This run uses the ASAP7 PDK with modified .lib files. The gates' delay, capacitance and power values were changed, so the results differ from those of the original ASAP7. The other PDK files (.lef, .gds, wire RC) are unchanged.

$ cat config.mk
export PLATFORM = asap7
export DESIGN_NAME = fetch_predict
export DESIGN_NICKNAME = d
export VERILOG_FILES = /design/src/rtl/fetch_predict.sv
export SDC_FILE = /design/constraint.sdc
export NUM_CORES = 1
export LEC_CHECK = 0
export BC_NLDM_LIB_FILES = /design/modified/asap7sc7p5t_AO_RVT_FF_nldm_211120.lib /design/modified/asap7sc7p5t_INVBUF_RVT_FF_nldm_220122.lib /design/modified/asap7sc7p5t_OA_RVT_FF_nldm_211120.lib /design/modified/asap7sc7p5t_SIMPLE_RVT_FF_nldm_211120.lib /design/modified/asap7sc7p5t_SEQ_RVT_FF_nldm_220123.lib
export BUFFER_PORTS_ARGS = -buffer_cell BUFx2_ASAP7_75t_R
export CAP_MARGIN = 20
export CORE_MARGIN = 2.5
export CORE_UTILIZATION = 55
export CORNER = BC
export DETAILED_ROUTE_END_ITERATION = 7
export PLACE_DENSITY = 0.82
export SLEW_MARGIN = 20
export SYNTH_ARGS = -nofsm -noshare
export SYNTH_HDL_FRONTEND = slang
export SYNTH_SLANG_ARGS = --single-unit
$ cat constraint.sdc
# times in ps, capacitances in fF
create_clock -name clk -period 1240 [get_ports clk]
set_input_delay 124 -clock clk [delete_from_list [all_inputs] [get_ports clk]]
set_output_delay 124 -clock clk [all_outputs]
set_load 1 [all_outputs]
$ cat src/rtl/fetch_predict.sv
// Fetch PC generator with a 2-bit bimodal BHT, redirect/flush priority and branch/mispredict counters.
// Latency: next_pc, id_pred and counters register on each non-stalled edge; flushes are combinational. Backpressure: stall freezes all state.
module fetch_predict #(
  parameter int              XLEN        = 32,
  parameter logic [XLEN-1:0] RESET_PC    = 32'h0000_0000,
  parameter int              BHT_ENTRIES = 64,
  parameter int              CNT_W       = 32
) (
  input  logic             clk,
  input  logic             rst,
  input  logic             stall,
  input  logic             id_branch,
  input  logic             id_jal,
  input  logic [XLEN-1:0]  id_pc_imm,
  input  logic             ex_valid,
  input  logic             ex_branch,
  input  logic             ex_jalr,
  input  logic             ex_taken,
  input  logic             ex_pred_taken,
  input  logic [XLEN-1:0]  ex_pc,
  input  logic [XLEN-1:0]  ex_pc_imm,
  input  logic [XLEN-1:0]  ex_rs1_imm,
  output logic [XLEN-1:0]  pc,
  output logic [1:0]       id_pred,
  output logic             id_flush,
  output logic             ex_flush,
  output logic [CNT_W-1:0] br_count,
  output logic [CNT_W-1:0] mispred_count
);

  localparam int IW = $clog2(BHT_ENTRIES);

  logic [1:0]      bht [BHT_ENTRIES];
  logic [IW-1:0]   rd_idx;
  logic [IW-1:0]   wr_idx;
  logic            ex_mispred;
  logic            ex_jalr_act;
  logic            ex_resolve;
  logic            id_take;
  logic [XLEN-1:0] next_pc;

  assign rd_idx      = pc[IW+1:2];
  assign wr_idx      = ex_pc[IW+1:2];
  assign ex_mispred  = ex_valid & ex_branch & (ex_taken != ex_pred_taken);
  assign ex_jalr_act = ex_valid & ex_jalr;
  assign ex_resolve  = ex_valid & ex_branch;
  assign id_take     = (id_branch & id_pred[1]) | id_jal;

  // EX redirects outrank any ID redirect; flushes stay low during reset.
  always_comb begin
    next_pc  = pc + XLEN'(4);
    id_flush = 1'b0;
    ex_flush = 1'b0;
    if (!rst) begin
      if (ex_mispred) begin
        next_pc  = ex_taken ? ex_pc_imm : ex_pc + XLEN'(4);
        id_flush = 1'b1;
        ex_flush = 1'b1;
      end else if (ex_jalr_act) begin
        next_pc  = {ex_rs1_imm[XLEN-1:1], 1'b0};
        id_flush = 1'b1;
        ex_flush = 1'b1;
      end else if (id_take) begin
        next_pc  = id_pc_imm;
        id_flush = 1'b1;
      end
    end
  end

  always_ff @(posedge clk) begin
    if (rst) begin
      pc            <= RESET_PC;
      id_pred       <= 2'b00;
      br_count      <= '0;
      mispred_count <= '0;
      for (int i = 0; i < BHT_ENTRIES; i++) bht[i] <= 2'b01;
    end else if (!stall) begin
      pc      <= next_pc;
      // Lookup sees the pre-update counter even when the update hits the same entry.
      id_pred <= id_flush ? 2'b00 : bht[rd_idx];
      if (ex_resolve) begin
        if (ex_taken) begin
          if (bht[wr_idx] != 2'b11) bht[wr_idx] <= bht[wr_idx] + 2'd1;
        end else begin
          if (bht[wr_idx] != 2'b00) bht[wr_idx] <= bht[wr_idx] - 2'd1;
        end
        if (br_count != '1) br_count <= br_count + CNT_W'(1);
      end
      if (ex_mispred && mispred_count != '1) mispred_count <= mispred_count + CNT_W'(1);
    end
  end

endmodule

$ cat asap7_excerpts/config.mk
# From asap7/config.mk (excerpt)
# A value set with ?= is a default, which the design's own settings replace.
export DONT_USE_CELLS          = *x1p*_ASAP7* *xp*_ASAP7*
export DONT_USE_CELLS          += SDF* ICG*
export MIN_ROUTING_LAYER       ?= M2
export MIN_CLK_ROUTING_LAYER   ?= M4
export MAX_ROUTING_LAYER       ?= M7
$ cat asap7_excerpts/tech.lef
# From asap7/lef/asap7_tech_1x_201209.lef (excerpt)
LAYER M2
  TYPE ROUTING ;
  DIRECTION HORIZONTAL ;
  WIDTH 0.018 ;
  PITCH 0.045 0.036 ;
END M2
LAYER M3
  TYPE ROUTING ;
  DIRECTION VERTICAL ;
  PITCH 0.036 ;
  WIDTH 0.018 ;
END M3
LAYER M4
  TYPE ROUTING ;
  DIRECTION HORIZONTAL ;
  PITCH 0.048 ;
  WIDTH 0.024 ;
END M4
LAYER M5
  TYPE ROUTING ;
  DIRECTION VERTICAL ;
  PITCH 0.048 ;
  WIDTH 0.024 ;
END M5
LAYER M6
  TYPE ROUTING ;
  DIRECTION HORIZONTAL ;
  PITCH 0.064 ;
  WIDTH 0.032 ;
END M6
LAYER M7
  TYPE ROUTING ;
  DIRECTION VERTICAL ;
  PITCH 0.064 ;
  WIDTH 0.032 ;
  TYPE ROUTING ;
  DIRECTION VERTICAL ;
END M7
# From asap7/lef/asap7sc7p5t_28_R_1x_220121a.lef (excerpt)
SITE asap7sc7p5t
  CLASS CORE ;
  SIZE 0.054 BY 0.270 ;
END asap7sc7p5t
$ cat asap7_excerpts/setRC.tcl
# From asap7/setRC.tcl (excerpt)
# Resistance in kohm and capacitance in fF, per um of wire. Final timing uses extracted values instead.
set_layer_rc -layer M2 -resistance 4.62311E-02 -capacitance 1.84542E-01
set_layer_rc -layer M3 -resistance 3.63251E-02 -capacitance 1.53955E-01
set_layer_rc -layer M4 -resistance 2.03083E-02 -capacitance 1.89434E-01
set_layer_rc -layer M5 -resistance 1.93005E-02 -capacitance 1.71593E-01
set_layer_rc -layer M6 -resistance 1.18619E-02 -capacitance 1.76146E-01
set_layer_rc -layer M7 -resistance 1.25311E-02 -capacitance 1.47030E-01
set_wire_rc -signal -resistance 3.23151E-02 -capacitance 1.73323E-01
set_wire_rc -clock -resistance 5.13971E-02 -capacitance 1.44549E-01
$ cat asap7_excerpts/modified/cells.lib
/* modified .lib (not the original values) */
/* Excerpt of the modified library that the flow read. Cells: for some kinds of gate, the type with
   the most instances after synthesis of run 1. It also covers part of the worst setup path after
   layout of run 1. Some of that path's arcs have their delay table, with only the index points near
   the path's slews and loads. Of an arc's conditions, only those that set its delay on the path are
   kept. Further tables are examples, with their first few index points only. All files have the
   units and conditions of the first. Other cells, attributes and tables are omitted. */
/* /design/modified/asap7sc7p5t_AO_RVT_FF_nldm_211120.lib (modified) */
library (asap7sc7p5t_AO_RVT_FF_nldm_211120) {
  delay_model : table_lookup;
  capacitive_load_unit (1,ff);
  leakage_power_unit : "1pW";
  time_unit : "1ps";
  voltage_unit : "1V";
  input_threshold_pct_fall : 50;
  input_threshold_pct_rise : 50;
  nom_voltage : 0.77;
  output_threshold_pct_fall : 50;
  output_threshold_pct_rise : 50;
  slew_lower_threshold_pct_fall : 10;
  slew_lower_threshold_pct_rise : 10;
  slew_upper_threshold_pct_fall : 90;
  slew_upper_threshold_pct_rise : 90;
  lu_table_template (delay_template_7x7_x1) {
    variable_1 : input_net_transition;
    variable_2 : total_output_net_capacitance;
  }
  cell (AO21x1_ASAP7_75t_R) {
    area : 0.08748;
    leakage_power () {
      value : 40.1874;
    }
    pin (Y) {
      direction : output;
      function : "(A1 * A2) + (B)";
    }
    pin (A1) {
      direction : input;
      capacitance : 0.564207;
    }
    pin (A2) {
      direction : input;
      capacitance : 0.577097;
    }
    pin (B) {
      direction : input;
      capacitance : 0.577361;
    }
  }
  cell (AO32x1_ASAP7_75t_R) {
    area : 0.11664;
    pin (Y) {
      direction : output;
      function : "(A1 * A2 * A3) + (B1 * B2)";
      timing () {
        related_pin : "A2";
        timing_sense : positive_unate;
        timing_type : combinational;
        when : "(A1 * A3 * B1 * !B2)";
        cell_fall (delay_template_7x7_x1) {
          index_1 ("80, 160");
          index_2 ("0.72, 1.44, 2.88");
          values ( \
            "61.136, 65.8793, 73.6227", \
            "77.9303, 83.0593, 91.2084" \
          );
        }
      }
    }
    pin (A1) {
      direction : input;
      capacitance : 0.505899;
    }
    pin (A2) {
      direction : input;
      capacitance : 0.427461;
    }
    pin (A3) {
      direction : input;
      capacitance : 0.470878;
    }
    pin (B1) {
      direction : input;
      capacitance : 0.442177;
    }
    pin (B2) {
      direction : input;
      capacitance : 0.403211;
    }
  }
}
/* /design/modified/asap7sc7p5t_INVBUF_RVT_FF_nldm_220122.lib (modified) */
library (asap7sc7p5t_INVBUF_RVT_FF_nldm_211120) {
  lu_table_template (delay_template_7x7_x1) {
    variable_1 : input_net_transition;
    variable_2 : total_output_net_capacitance;
  }
  cell (BUFx2_ASAP7_75t_R) {
    area : 0.0729;
    leakage_power () {
      value : 75.6714;
    }
    pin (Y) {
      direction : output;
      function : "A";
    }
    pin (A) {
      direction : input;
      capacitance : 0.484715;
    }
  }
  cell (BUFx3_ASAP7_75t_R) {
    area : 0.08748;
    pin (Y) {
      direction : output;
      function : "A";
      timing () {
        related_pin : "A";
        timing_sense : positive_unate;
        timing_type : combinational;
        cell_fall (delay_template_7x7_x1) {
          index_1 ("160, 320");
          index_2 ("23.04, 46.08");
          values ( \
            "77.6741, 102.078", \
            "97.2914, 121.735" \
          );
        }
      }
    }
    pin (A) {
      direction : input;
      capacitance : 0.582551;
    }
  }
  cell (INVx1_ASAP7_75t_R) {
    area : 0.04374;
    leakage_power () {
      value : 14.025;
    }
    pin (Y) {
      direction : output;
      function : "!A";
      timing () {
        related_pin : "A";
        timing_sense : negative_unate;
        timing_type : combinational;
        cell_fall (delay_template_7x7_x1) {
          index_1 ("80, 160, 320");
          index_2 ("11.52, 23.04");
          values ( \
            "73.7186, 111.362", \
            "96.5194, 145.465", \
            "125.869, 190.597" \
          );
        }
      }
    }
    pin (A) {
      direction : input;
      capacitance : 0.806785;
    }
  }
}
/* /design/modified/asap7sc7p5t_OA_RVT_FF_nldm_211120.lib (modified) */
library (asap7sc7p5t_OA_RVT_FF_nldm_211120) {
  lu_table_template (delay_template_7x7_x1) {
    variable_1 : input_net_transition;
    variable_2 : total_output_net_capacitance;
  }
  power_lut_template (power_template_7x7_x1) {
    variable_1 : input_transition_time;
    variable_2 : total_output_net_capacitance;
  }
  cell (OA211x2_ASAP7_75t_R) {
    area : 0.11664;
    leakage_power () {
      value : 83.5012;
    }
    pin (Y) {
      direction : output;
      function : "(A1 * B * C) + (A2 * B * C)";
      timing () {
        related_pin : "B";
        timing_sense : positive_unate;
        timing_type : combinational;
        when : "(A1 * A2 * C)";
        cell_fall (delay_template_7x7_x1) {
          index_1 ("10, 20, 40");
          index_2 ("1.44, 2.88");
          values ( \
            "39.1025, 43.2433", \
            "43.6064, 47.7531", \
            "53.6289, 57.7292" \
          );
        }
      }
      internal_power () {
        related_pin : "C";
        when : "(!A1 * A2 * B)";
        rise_power (power_template_7x7_x1) {
          index_1 ("5, 10");
          index_2 ("1.44, 2.88, 5.76");
          values ( \
            "0.261221, 0.26805, 0.27856", \
            "0.258798, 0.265396, 0.275997" \
          );
        }
      }
    }
    pin (A1) {
      direction : input;
      capacitance : 0.595283;
    }
    pin (A2) {
      direction : input;
      capacitance : 0.627461;
    }
    pin (B) {
      direction : input;
      capacitance : 0.480719;
    }
    pin (C) {
      direction : input;
      capacitance : 0.491987;
    }
  }
}
/* /design/modified/asap7sc7p5t_SIMPLE_RVT_FF_nldm_211120.lib (modified) */
library (asap7sc7p5t_SIMPLE_RVT_FF_nldm_250407) {
  lu_table_template (delay_template_7x7) {
    variable_1 : input_net_transition;
    variable_2 : total_output_net_capacitance;
  }
  power_lut_template (power_template_7x7) {
    variable_1 : input_transition_time;
    variable_2 : total_output_net_capacitance;
  }
  cell (AND2x2_ASAP7_75t_R) {
    area : 0.08748;
    pin (Y) {
      direction : output;
      function : "(A * B)";
      timing () {
        related_pin : "A";
        timing_sense : positive_unate;
        timing_type : combinational;
        cell_fall (delay_template_7x7) {
          index_1 ("80, 160");
          index_2 ("2.88, 5.76, 11.52");
          values ( \
            "37.9012, 42.3086, 50.0341", \
            "49.8364, 54.5874, 62.5052" \
          );
        }
      }
    }
    pin (A) {
      direction : input;
      capacitance : 0.554216;
    }
    pin (B) {
      direction : input;
      capacitance : 0.565471;
    }
  }
  cell (AND3x1_ASAP7_75t_R) {
    area : 0.08748;
    cell_leakage_power : 41.2687;
    leakage_power () {
      value : 41.2687;
    }
    pin (Y) {
      direction : output;
      function : "(A * B * C)";
    }
    pin (A) {
      direction : input;
      capacitance : 0.640256;
    }
    pin (B) {
      direction : input;
      capacitance : 0.600198;
    }
    pin (C) {
      direction : input;
      capacitance : 0.632509;
    }
  }
  cell (NAND2x1_ASAP7_75t_R) {
    area : 0.08748;
    cell_leakage_power : 31.3998;
    leakage_power () {
      value : 31.3998;
    }
    pin (Y) {
      direction : output;
      function : "(!A) + (!B)";
      timing () {
        related_pin : "A";
        timing_sense : negative_unate;
        timing_type : combinational;
        cell_rise (delay_template_7x7) {
          index_1 ("5, 10, 20");
          index_2 ("0.72, 1.44, 2.88");
          values ( \
            "9.61613, 12.0989, 16.9251", \
            "11.6485, 14.1462, 19.0052", \
            "15.2449, 18.2167, 23.2674" \
          );
        }
      }
      internal_power () {
        related_pin : "B";
        rise_power (power_template_7x7) {
          index_1 ("5, 10, 20");
          index_2 ("0.72, 1.44");
          values ( \
            "0.251222, 0.274667", \
            "0.22913, 0.24947", \
            "0.221319, 0.233488" \
          );
        }
      }
    }
    pin (A) {
      direction : input;
      capacitance : 0.981872;
    }
    pin (B) {
      direction : input;
      capacitance : 0.9833;
    }
  }
  cell (NOR2x1_ASAP7_75t_R) {
    area : 0.08748;
    cell_leakage_power : 23.8539;
    leakage_power () {
      value : 23.8539;
    }
    pin (Y) {
      direction : output;
      function : "(!A * !B)";
      timing () {
        related_pin : "A";
        timing_sense : negative_unate;
        timing_type : combinational;
        cell_rise (delay_template_7x7) {
          index_1 ("5, 10, 20");
          index_2 ("0.72, 1.44, 2.88");
          values ( \
            "7.13901, 9.12662, 13.0141", \
            "8.42133, 10.4724, 14.3794", \
            "10.0734, 12.5188, 16.8601" \
          );
        }
      }
    }
    pin (A) {
      direction : input;
      capacitance : 1.02407;
    }
    pin (B) {
      direction : input;
      capacitance : 1.03794;
    }
  }
  cell (OR3x1_ASAP7_75t_R) {
    area : 0.08748;
    cell_leakage_power : 38.5876;
    leakage_power () {
      value : 38.5876;
    }
    pin (Y) {
      direction : output;
      function : "(A) + (B) + (C)";
    }
    pin (A) {
      direction : input;
      capacitance : 0.660232;
    }
    pin (B) {
      direction : input;
      capacitance : 0.619319;
    }
    pin (C) {
      direction : input;
      capacitance : 0.652731;
    }
  }
  cell (OR4x1_ASAP7_75t_R) {
    area : 0.10206;
    pin (Y) {
      direction : output;
      function : "(A) + (B) + (C) + (D)";
      timing () {
        related_pin : "A";
        timing_sense : positive_unate;
        timing_type : combinational;
        cell_fall (delay_template_7x7) {
          index_1 ("10, 20, 40");
          index_2 ("1.44, 2.88");
          values ( \
            "51.2558, 60.6532", \
            "56.6372, 66.025", \
            "66.594, 76.1506" \
          );
        }
      }
    }
    pin (A) {
      direction : input;
      capacitance : 0.663499;
    }
    pin (B) {
      direction : input;
      capacitance : 0.619781;
    }
    pin (C) {
      direction : input;
      capacitance : 0.618457;
    }
    pin (D) {
      direction : input;
      capacitance : 0.636747;
    }
  }
  cell (XNOR2x2_ASAP7_75t_R) {
    area : 0.16038;
    cell_leakage_power : 66.377;
    leakage_power () {
      value : 66.377;
    }
    pin (Y) {
      direction : output;
      function : "(A * B) + (!A * !B)";
      timing () {
        related_pin : "A";
        timing_sense : non_unate;
        timing_type : combinational;
        cell_rise (delay_template_7x7) {
          index_1 ("5, 10");
          index_2 ("1.44, 2.88, 5.76");
          values ( \
            "34.8353, 38.6445, 45.4835", \
            "36.7764, 40.5947, 47.4267" \
          );
        }
      }
    }
    pin (A) {
      direction : input;
      capacitance : 0.887437;
    }
    pin (B) {
      direction : input;
      capacitance : 0.831759;
    }
  }
}
/* /design/modified/asap7sc7p5t_SEQ_RVT_FF_nldm_220123.lib (modified) */
library (asap7sc7p5t_SEQ_RVT_FF_nldm_220123) {
  lu_table_template (delay_template_7x7) {
    variable_1 : input_net_transition;
    variable_2 : total_output_net_capacitance;
  }
  power_lut_template (passive_power_template_7x1) {
    variable_1 : input_transition_time;
  }
  cell (DFFHQNx1_ASAP7_75t_R) {
    area : 0.2916;
    leakage_power () {
      value : 122.065;
    }
    pin (QN) {
      direction : output;
      function : "IQN";
      timing () {
        related_pin : "CLK";
        timing_sense : non_unate;
        timing_type : rising_edge;
        cell_rise (delay_template_7x7) {
          index_1 ("5, 10");
          index_2 ("0.72, 1.44, 2.88");
          values ( \
            "54.6829, 60.0796, 68.9033", \
            "57.231, 62.5633, 71.397" \
          );
        }
      }
    }
    pin (CLK) {
      direction : input;
      capacitance : 0.428048;
      internal_power () {
        when : "(!D * !QN)";
        fall_power (passive_power_template_7x1) {
          index_1 ("5, 10, 20");
          values ( \
            "0.970818, 0.962981, 0.956007" \
          );
        }
      }
    }
    pin (D) {
      direction : input;
      capacitance : 0.509507;
    }
    ff (IQN,IQNN) {
      clocked_on : "CLK";
      next_state : "!D";
    }
  }
}
Results with the modified .lib:
# Cells and area after synthesis of run 1, for the excerpt's cell types

Instances and area:

| library cell     | count | area (µm²) |
|---|---|---|
| DFFHQNx1         | 232   | 67.651 |
| NAND2x1          | 208   | 18.196 |
| INVx1            | 200   | 8.748 |
| BUFx2            | 189   | 13.778 |
| AO21x1           | 171   | 14.959 |
| OA211x2          | 141   | 16.446 |
| OR3x1            | 122   | 10.673 |
| AND3x1           | 104   | 9.098 |
| AND2x2           | 88    | 7.698 |
| NOR2x1           | 78    | 6.823 |
| OR4x1            | 73    | 7.450 |
| XNOR2x2          | 44    | 7.057 |
| AO32x1           | 19    | 2.216 |
| BUFx3            | 6     | 0.525 |
| other types (24) | 444   | 56.906 |
| all cells        | 2119  | 248.224 |

# Cell delays on the worst setup path of the routed design of run 1

Extracted parasitics: loads include the wires, and delays are computed at the effective capacitance, not at the whole load.

Path kind: input-to-reg
Arrival at the input port: 124.0 ps

Arcs:

| library cell | timing arc | transitions | input wire delay (ps) | input transition (ps) | load capacitance (fF) | cell delay (ps) | output arrival (ps) |
|---|---|---|---|---|---|---|---|
| BUFx2        | A->Y       | rise->rise  | 0.1                   | 0.4                   | 38.99                 | 79.1            | 203.2 |
| INVx1        | A->Y       | rise->fall  | 10.0                  | 178.3                 | 12.28                 | 102.3           | 315.4 |
| AND2x2       | A->Y       | fall->fall  | 1.3                   | 139.1                 | 5.83                  | 51.1            | 367.8 |
| OA211x2      | B->Y       | fall->fall  | 1.2                   | 23.5                  | 0.72                  | 43.3            | 412.3 |
| OR4x1        | A->Y       | fall->fall  | 0.1                   | 19.0                  | 2.35                  | 61.9            | 474.2 |
| AO21x1       | A2->Y      | fall->fall  | 0.4                   | 37.4                  | 0.72                  | 37.4            | 512.0 |
| OR4x1        | A->Y       | fall->fall  | 0.1                   | 15.3                  | 1.56                  | 54.8            | 566.9 |
| OR3x2        | B->Y       | fall->fall  | 0.1                   | 28.8                  | 30.79                 | 130.9           | 698.0 |
| BUFx3        | A->Y       | fall->fall  | 1.1                   | 179.7                 | 32.27                 | 84.7            | 783.8 |
| AO32x1       | A2->Y      | fall->fall  | 13.8                  | 96.5                  | 0.83                  | 65.3            | 862.9 |
| OA21x2       | B->Y       | fall->fall  | 0.1                   | 24.1                  | 0.55                  | 24.2            | 887.2 |

Arrival time: 887.2 ps
Required time: 1342.0 ps
Path slack: 454.8 ps

Results with the modified .lib:
==> results of run 1 <==
-- metal layers --
layer,vias to the layer above,share of wire
M4,311,0.17
M7,-,0
M2,11400,0.33
M3,2185,0.45
M1,7750,-
M5,10,0.044
M6,2,0.00041
-- state kept, by name, summed over array words and instances (netlist names), named ones only --
register and flops:
bht 128, br_count 32, id_pred 2, mispred_count 32
pc 32
-- Yosys cell counts --
cell	number
XNOR2x1	1
OR3x2	1
OA21x2	117
AO221x1	16
NOR2x1	78
OR2x2	43
OA222x2	4
OR3x1	122
NOR3x1	2
OR4x1	73
AO22x1	2
OR5x1	26
AND5x1	39
AOI211x1	7
AO31x2	12
OA211x2	141
AOI22x1	1
BUFx2	189
AND3x1	104
AOI21x1	27
NAND2x1	208
OAI21x1	35
NAND3x1	3
INVx1	200
AND4x1	30
AO32x1	19
AND2x2	88
AO21x1	171
OA31x2	45
XNOR2x2	44
OAI22x1	12
BUFx6f	1
BUFx3	6
OA33x2	2
AO222x2	1
DFFHQNx1	232
OA22x2	10
XOR2x2	7
-- power breakdown --
group	switching (mW)	internal, mW
logic	0.0854	0.0725
registers	0.00750	0.381
clock network	0.0966	0.137
-- metrics by stage --
stage / std cells / instance area (um^2)
2_1_floorplan: 2119 / 248
3_3_place_gp: 2336 / 258
3_5_place_dp: 2336 / 258
4_1_cts: 2388 / 265
5_1_grt: 2392 / 267
6_report: 2392 / 267
-- layout make-up --
type	count	area [um^2]	area share
inverter	200	8.79	0.0330
tap	154	4.49	0.0168
multi-input combinational	1491	158	0.591
sequential	232	67.7	0.254
timing repair buffer	263	20.6	0.0773
clock inverter	7	0.379	0.00142
clock buffer	45	7.17	0.0269
-- logic make-up after synthesis --
group / Yosys count / synth area share
and+or+nand+nor: 817 / 0.303
AOI/OAI and AO/OA: 622 / 0.297
buffers and inverters: 396 / 0.0935
xor gates and xnor gates: 52 / 0.0337
DFF: 232 / 0.273
-- worst min-delay path by stage --
stage	from	to	slack, ps	cells after the start
CTS	rst	br_count[29]$_SDFFE_PP0P_	40	2
detailed placement	pc[0]$_SDFFE_PP0P_	pc[0]$_SDFFE_PP0P_	67	2
global route	rst	br_count[29]$_SDFFE_PP0P_	36	2
global placement	pc[0]$_SDFFE_PP0P_	pc[0]$_SDFFE_PP0P_	67	2
finish	rst	br_count[29]$_SDFFE_PP0P_	41	2
floorplan	pc[0]$_SDFFE_PP0P_	pc[0]$_SDFFE_PP0P_	65	2
-- critical path, cell delays in order --
cell	delay (ps)
BUFx2	79
INVx1	102
AND2x2	51
OA211x2	43
OR4x1	62
AO21x1	37
OR4x1	55
OR3x2	131
BUFx3	85
AO32x1	65
OA21x2	24
==> key figures, run 1 <==
Hold path
  • Hold Crit Class: in2reg

STA
  • Slew Limit Fails: 0
  • Fmax: 1270 MHz
  • Final critical-path share of the clock period: 0.633
  • Worst Max-Slew Pin Slew: 240 ps
  • Crit path time final: 785 ps
  • Fin worst setup slack: 455 ps
  • Setup_tns: 0 ps
  • Setup Viol. Count Final: 0
  • Clk_skew: 8.58 ps
  • Worst rel slew slack: 0.251
  • Hold Slack: 40.9 ps
  • RSZ-0062 raised after global routing: no
  • Count of final hold-check violations: 0

Placement
  • HPWL Detailed: 5010 um
  • Port bufs: 236
  • Placer Congestion: 0.610
  • Pre-CTS WS: about 350 ps

Routing
  • Average wire per cell in the routed design: about 3 um
  • Post-route ant nets: 0
  • Via count: 21700
  • # DRC: 0
  • Wire length on M2: 2450 um
  • Pre-Repair DR Iteration Count: 4
  • M3 wire len: roughly 3300 um
  • DR WL M4: approximately 1300 um
  • Vias per cell: 9.07
  • Final WL: roughly 7400 um
  • 1st-iter DRT viols: 679

Global routing
  • Gr ovfl total: 0
  • M4 usage: 0.0501
  • M2 Resource Use GR: 0.278
  • GRT Resource Usage Total: 0.120
  • First-pass GRT wire length: ~11000 um
  • Largest net degree at the start of global routing: approximately 110
  • Vias in the first global route: between 15000 and 20000
  • M3 usage: 0.227
  • GRT busiest layer: M2

Die
  • Ports: between 200 and 250
  • Die Wd: 26.2 um
  • Rows: 77
  • Placeable Area: 440 um^2
  • Die Area: 689 um^2
  • Starting Density: 0.564
  • Die H: 26.2 um

Yosys
  • Yosys reg bits: 232
  • YS warnings: 1
  • Top-area cell type share of the netlist area: 0.273
  • Synth area leaders: DFFHQNx1, NAND2x1, OA211x2, AO21x1, BUFx2
  • Synth area leader: DFFHQNx1
  • Syn Nets: about 2300
  • Mapped Cells: 2119
  • Post-synthesis sequential area ratio: 0.273
  • Syn Std Cell Area: 248 um^2
  • Syn_area_per_cell: 0.117 um^2
  • Yosys cell types: 38

Critical path
  • Origin of the worst setup path: ex_pc[4]
  • CP Launch Type: input port
  • Crit path max fanout: 40
  • CP arrival: just under 900 ps
  • Worst r2r src: pc[2]$_SDFFE_PP0N_
  • Worst Setup EP: bht[55][1]$_SDFFCE_PN0P_
  • R2r setup slk: roughly 560 ps
  • CP Class: in2reg
  • Critical Path RT: 1342 ps
  • Reg2reg end: pc[29]$_SDFFE_PP0N_
  • FF-to-FF path depth: 9
  • CP Capture Type: flip-flop

Clock tree
  • Total CTS buffers: 30
  • Hold_buf cts: 0
  • Worst-Skew Late Latency: 110 ps
  • CTS root buffer: BUFx4
  • CTS clk-pin slew, worst paths: 16 ps
  • Post-CTS resize count: 0
  • CTS tree: done
  • H-tree Lvls: 1
  • Clk sinks: 232
  • Post-CTS Setup Repair Bufs: 0
  • Clock buffer depth: 3

Finish
  • Filler Cell Count: between 2000 and 2500
  • Nets: ~2400
  • Post-Route Utilization: 0.606
  • N_diodes: 0
  • Area growth syn-to-layout: 7.44%
  • Highest-count cells in the layout ignoring fill and taps: BUFx2, DFFHQNx1, NAND2x1, INVx1, AO21x1
  • Share of layout cells above drive strength 1: 0.372
  • Commonest non-fill, non-tap cell in the layout: BUFx2

Power
  • P_leak: 118 nW
  • Final Power: 781 uW
  • Pwr dens: 2930 nW/um^2
  • Maximum VDD drop: 1460 uV

Run status
  • Status: finished clean

Flow run
  • MaxCap Viol Count: 0
Note: power is estimated with default switching activity, not from simulation.
==> run 2, diff against run 1 <==
--- a/config.mk
+++ b/config.mk
@@ -9,10 +9,10 @@
 export BUFFER_PORTS_ARGS = -buffer_cell BUFx2_ASAP7_75t_R
 export CAP_MARGIN = 20
 export CORE_MARGIN = 2.5
-export CORE_UTILIZATION = 55
+export CORE_UTILIZATION = 54
 export CORNER = BC
 export DETAILED_ROUTE_END_ITERATION = 7
-export PLACE_DENSITY = 0.82
+export PLACE_DENSITY = 0.83
 export SLEW_MARGIN = 20
 export SYNTH_ARGS = -nofsm -noshare
 export SYNTH_HDL_FRONTEND = slang
==> constraint.sdc (replaced) <==
# times in ps, capacitances in fF
create_clock -name clk -period 710 [get_ports clk]
set_input_delay 71 -clock clk [delete_from_list [all_inputs] [get_ports clk]]
set_output_delay 71 -clock clk [all_outputs]
set_load 1 [all_outputs]
Results with the modified .lib:
==> key figures, run 2 (same netlist as run 1, synthesis figures left out) <==
Power
  • Maximum VDD drop: 3860 uV (was 1460 uV)
  • Pwr dens: 4970 nW/um^2 (was 2930 nW/um^2)
  • Final Power: 1.33 mW (was 781 uW)
  • P_leak: 119 nW (was 118 nW)

Routing
  • # DRC: 0 (unchanged)
  • Vias per cell: 9.07 (about the same)
  • 1st-iter DRT viols: 641 (was 679)
  • Post-route ant nets: 0 (unchanged)
  • Final WL: 7400 um (was 7350 um)
  • Average wire per cell in the routed design: 3.10 um (was 3.07 um)
  • Via count: 21700 (about the same)
  • Pre-Repair DR Iteration Count: 5 (was 4)

Critical path
  • CP Launch Type: input port (unchanged)
  • Critical Path RT: 796 ps (was 1342 ps)
  • Crit path max fanout: 43 (was 40)
  • Origin of the worst setup path: ex_pc[3] (was ex_pc[4])
  • Worst Setup EP: bht[31][1]$_SDFFCE_PN0P_ (was bht[55][1]$_SDFFCE_PN0P_)
  • R2r setup slk: 84 ps (was 558 ps)
  • CP Capture Type: flip-flop (unchanged)
  • CP Class: in2reg (unchanged)
  • Worst r2r src: pc[2]$_SDFFE_PP0N_ (unchanged)
  • CP arrival: 715 ps (was 887 ps)
  • FF-to-FF path depth: 9 (unchanged)
  • Reg2reg end: pc[29]$_SDFFE_PP0N_ (unchanged)

Die
  • Die Wd: 26.4 um (was 26.2 um)
  • Rows: 78 (was 77)
  • Starting Density: 0.551 (was 0.564)
  • Die H: 26.4 um (was 26.2 um)
  • Die Area: 699 um^2 (was 689 um^2)
  • Ports: 238 (unchanged)
  • Placeable Area: 450 um^2 (was 440 um^2)

Clock tree
  • CTS tree: done (unchanged)
  • Clock buffer depth: 3 (unchanged)
  • Total CTS buffers: 15 (was 30)
  • Worst-Skew Late Latency: 90 ps (was 110 ps)
  • Clk sinks: 232 (unchanged)
  • Post-CTS resize count: 0 (unchanged)
  • CTS clk-pin slew, worst paths: 16 ps (about the same)
  • H-tree Lvls: 1 (unchanged)
  • Post-CTS Setup Repair Bufs: 0 (unchanged)
  • CTS root buffer: BUFx8 (was BUFx4)
  • Hold_buf cts: 0 (unchanged)

STA
  • Fmax: 1590 MHz
  • Slew Limit Fails: 0 (unchanged)
  • Worst Max-Slew Pin Slew: 228 ps (was 240 ps)
  • Setup_tns: 0 ps (unchanged)
  • RSZ-0062 raised after global routing: no (unchanged)
  • Final critical-path share of the clock period: 0.885
  • Worst rel slew slack: 0.287 (was 0.251)
  • Count of final hold-check violations: 0 (unchanged)
  • Crit path time final: between 600 and 700 ps
  • Clk_skew: 7.80 ps (was 8.58 ps)
  • Setup Viol. Count Final: 0 (unchanged)
  • Hold Slack: 19.5 ps (was 40.9 ps)

Finish
  • Largest register by flop count: bht (unchanged)
  • Max FFs per register: 128 (unchanged)
  • FF/Latch Area: 67.7 um^2 (unchanged)
  • Commonest non-fill, non-tap cell in the layout: BUFx2 (unchanged)
  • Nets: 2363 (was 2356)
  • Multi-input gate area: 158 um^2 (unchanged)
  • N_diodes: 0 (unchanged)
  • Share of layout cells above drive strength 1: 0.372 (about the same)
  • Highest-count cells in the layout ignoring fill and taps: BUFx2, DFFHQNx1, NAND2x1, INVx1, AO21x1 (unchanged)
  • Non-Filler Instances: 2390 (was 2392)
  • Filler Cell Count: 2205 (was 2216)
  • Area growth syn-to-layout: 7.59% (was 7.44%)

Hold path
  • Hold Crit Class: in2reg (unchanged)
  • Hold path depth: 3 (was 2)

Placement
  • HPWL Detailed: 5190 um (was 5010 um)
  • Placed Cells: 2362 (was 2336)
  • Port bufs: 236 (unchanged)
  • Placer Congestion: 0.624 (was 0.610)

Flow run
  • MaxCap Viol Count: 0 (unchanged)

Global routing
  • Largest net degree at the start of global routing: 123 (was 107)
  • First-pass GRT wire length: 10800 um (about the same)
  • Gr ovfl total: 0 (unchanged)
  • GRT Resource Usage Total: 0.119 (was 0.120)
  • Vias in the first global route: 18400 (was 18600)

Run status
  • Status: finished clean (unchanged)
[run 2: worst max-delay path: stages]
cell     delay (ps)
BUFx2            43
INVx1            80
NAND2x1          81
OA222x2          55
AO21x1           34
NAND2x1          11
OR4x1            90
OR3x2            78
BUFx3            55
AO32x1           68
OA21x2           24
[run 2: how the worst min path moves through the flow]
stage / from / endpoint / slack (ps)
6_report: stall / id_pred[0]$_SDFFE_PP0N_ / 20
5_1_grt: stall / id_pred[0]$_SDFFE_PP0N_ / 17
4_1_cts: stall / id_pred[0]$_SDFFE_PP0N_ / 17
3_5_place_dp: pc[0]$_SDFFE_PP0P_ / pc[0]$_SDFFE_PP0P_ / 67
3_3_place_gp: pc[0]$_SDFFE_PP0P_ / pc[0]$_SDFFE_PP0P_ / 67
2_1_floorplan: pc[0]$_SDFFE_PP0P_ / pc[0]$_SDFFE_PP0P_ / 65
[run 2: where the power goes]
| group | total, mW | internal (mW) | switching [mW] |
|---|---|---|---|
| clock | 0.368 | 0.204 | 0.165 |
| combinational | 0.283 | 0.129 | 0.154 |
| sequential | 0.676 | 0.666 | 0.0101 |
[run 2: metrics by stage]
step / area (um^2) / util / setup WS, ps
2_1_floorplan: 248 / - / 122
3_3_place_gp: 261 / 0.578 / 10.3
3_5_place_dp: 261 / 0.578 / 1.79
4_1_cts: 266 / 0.592 / 92.1
5_1_grt: 267 / 0.593 / 73.1
6_report: 267 / 0.593 / 81.4
[run 2: area by class of cell]
class	instances	area share
sequential	232	0.253
tap	156	0.0170
timing repair buffer	285	0.0846
clock buffer	23	0.0213
clock inverter	3	0.000819
inverter	200	0.0329
multi-input combinational	1491	0.590
[run 2: per-layer routing]
metal | part of all wire | global-route usage | wire length, um | vias up
M7 | 0 | 0 | 0 | -
M3 | 0.45 | 0.229 | 3360 | 2220
M4 | 0.18 | 0.0501 | 1310 | 267
M5 | 0.039 | 0.0251 | 287 | 10
M1 | - | - | - | 7755
M6 | 0.0015 | 0.000600 | 11 | 2
M2 | 0.33 | 0.273 | 2430 | 11400
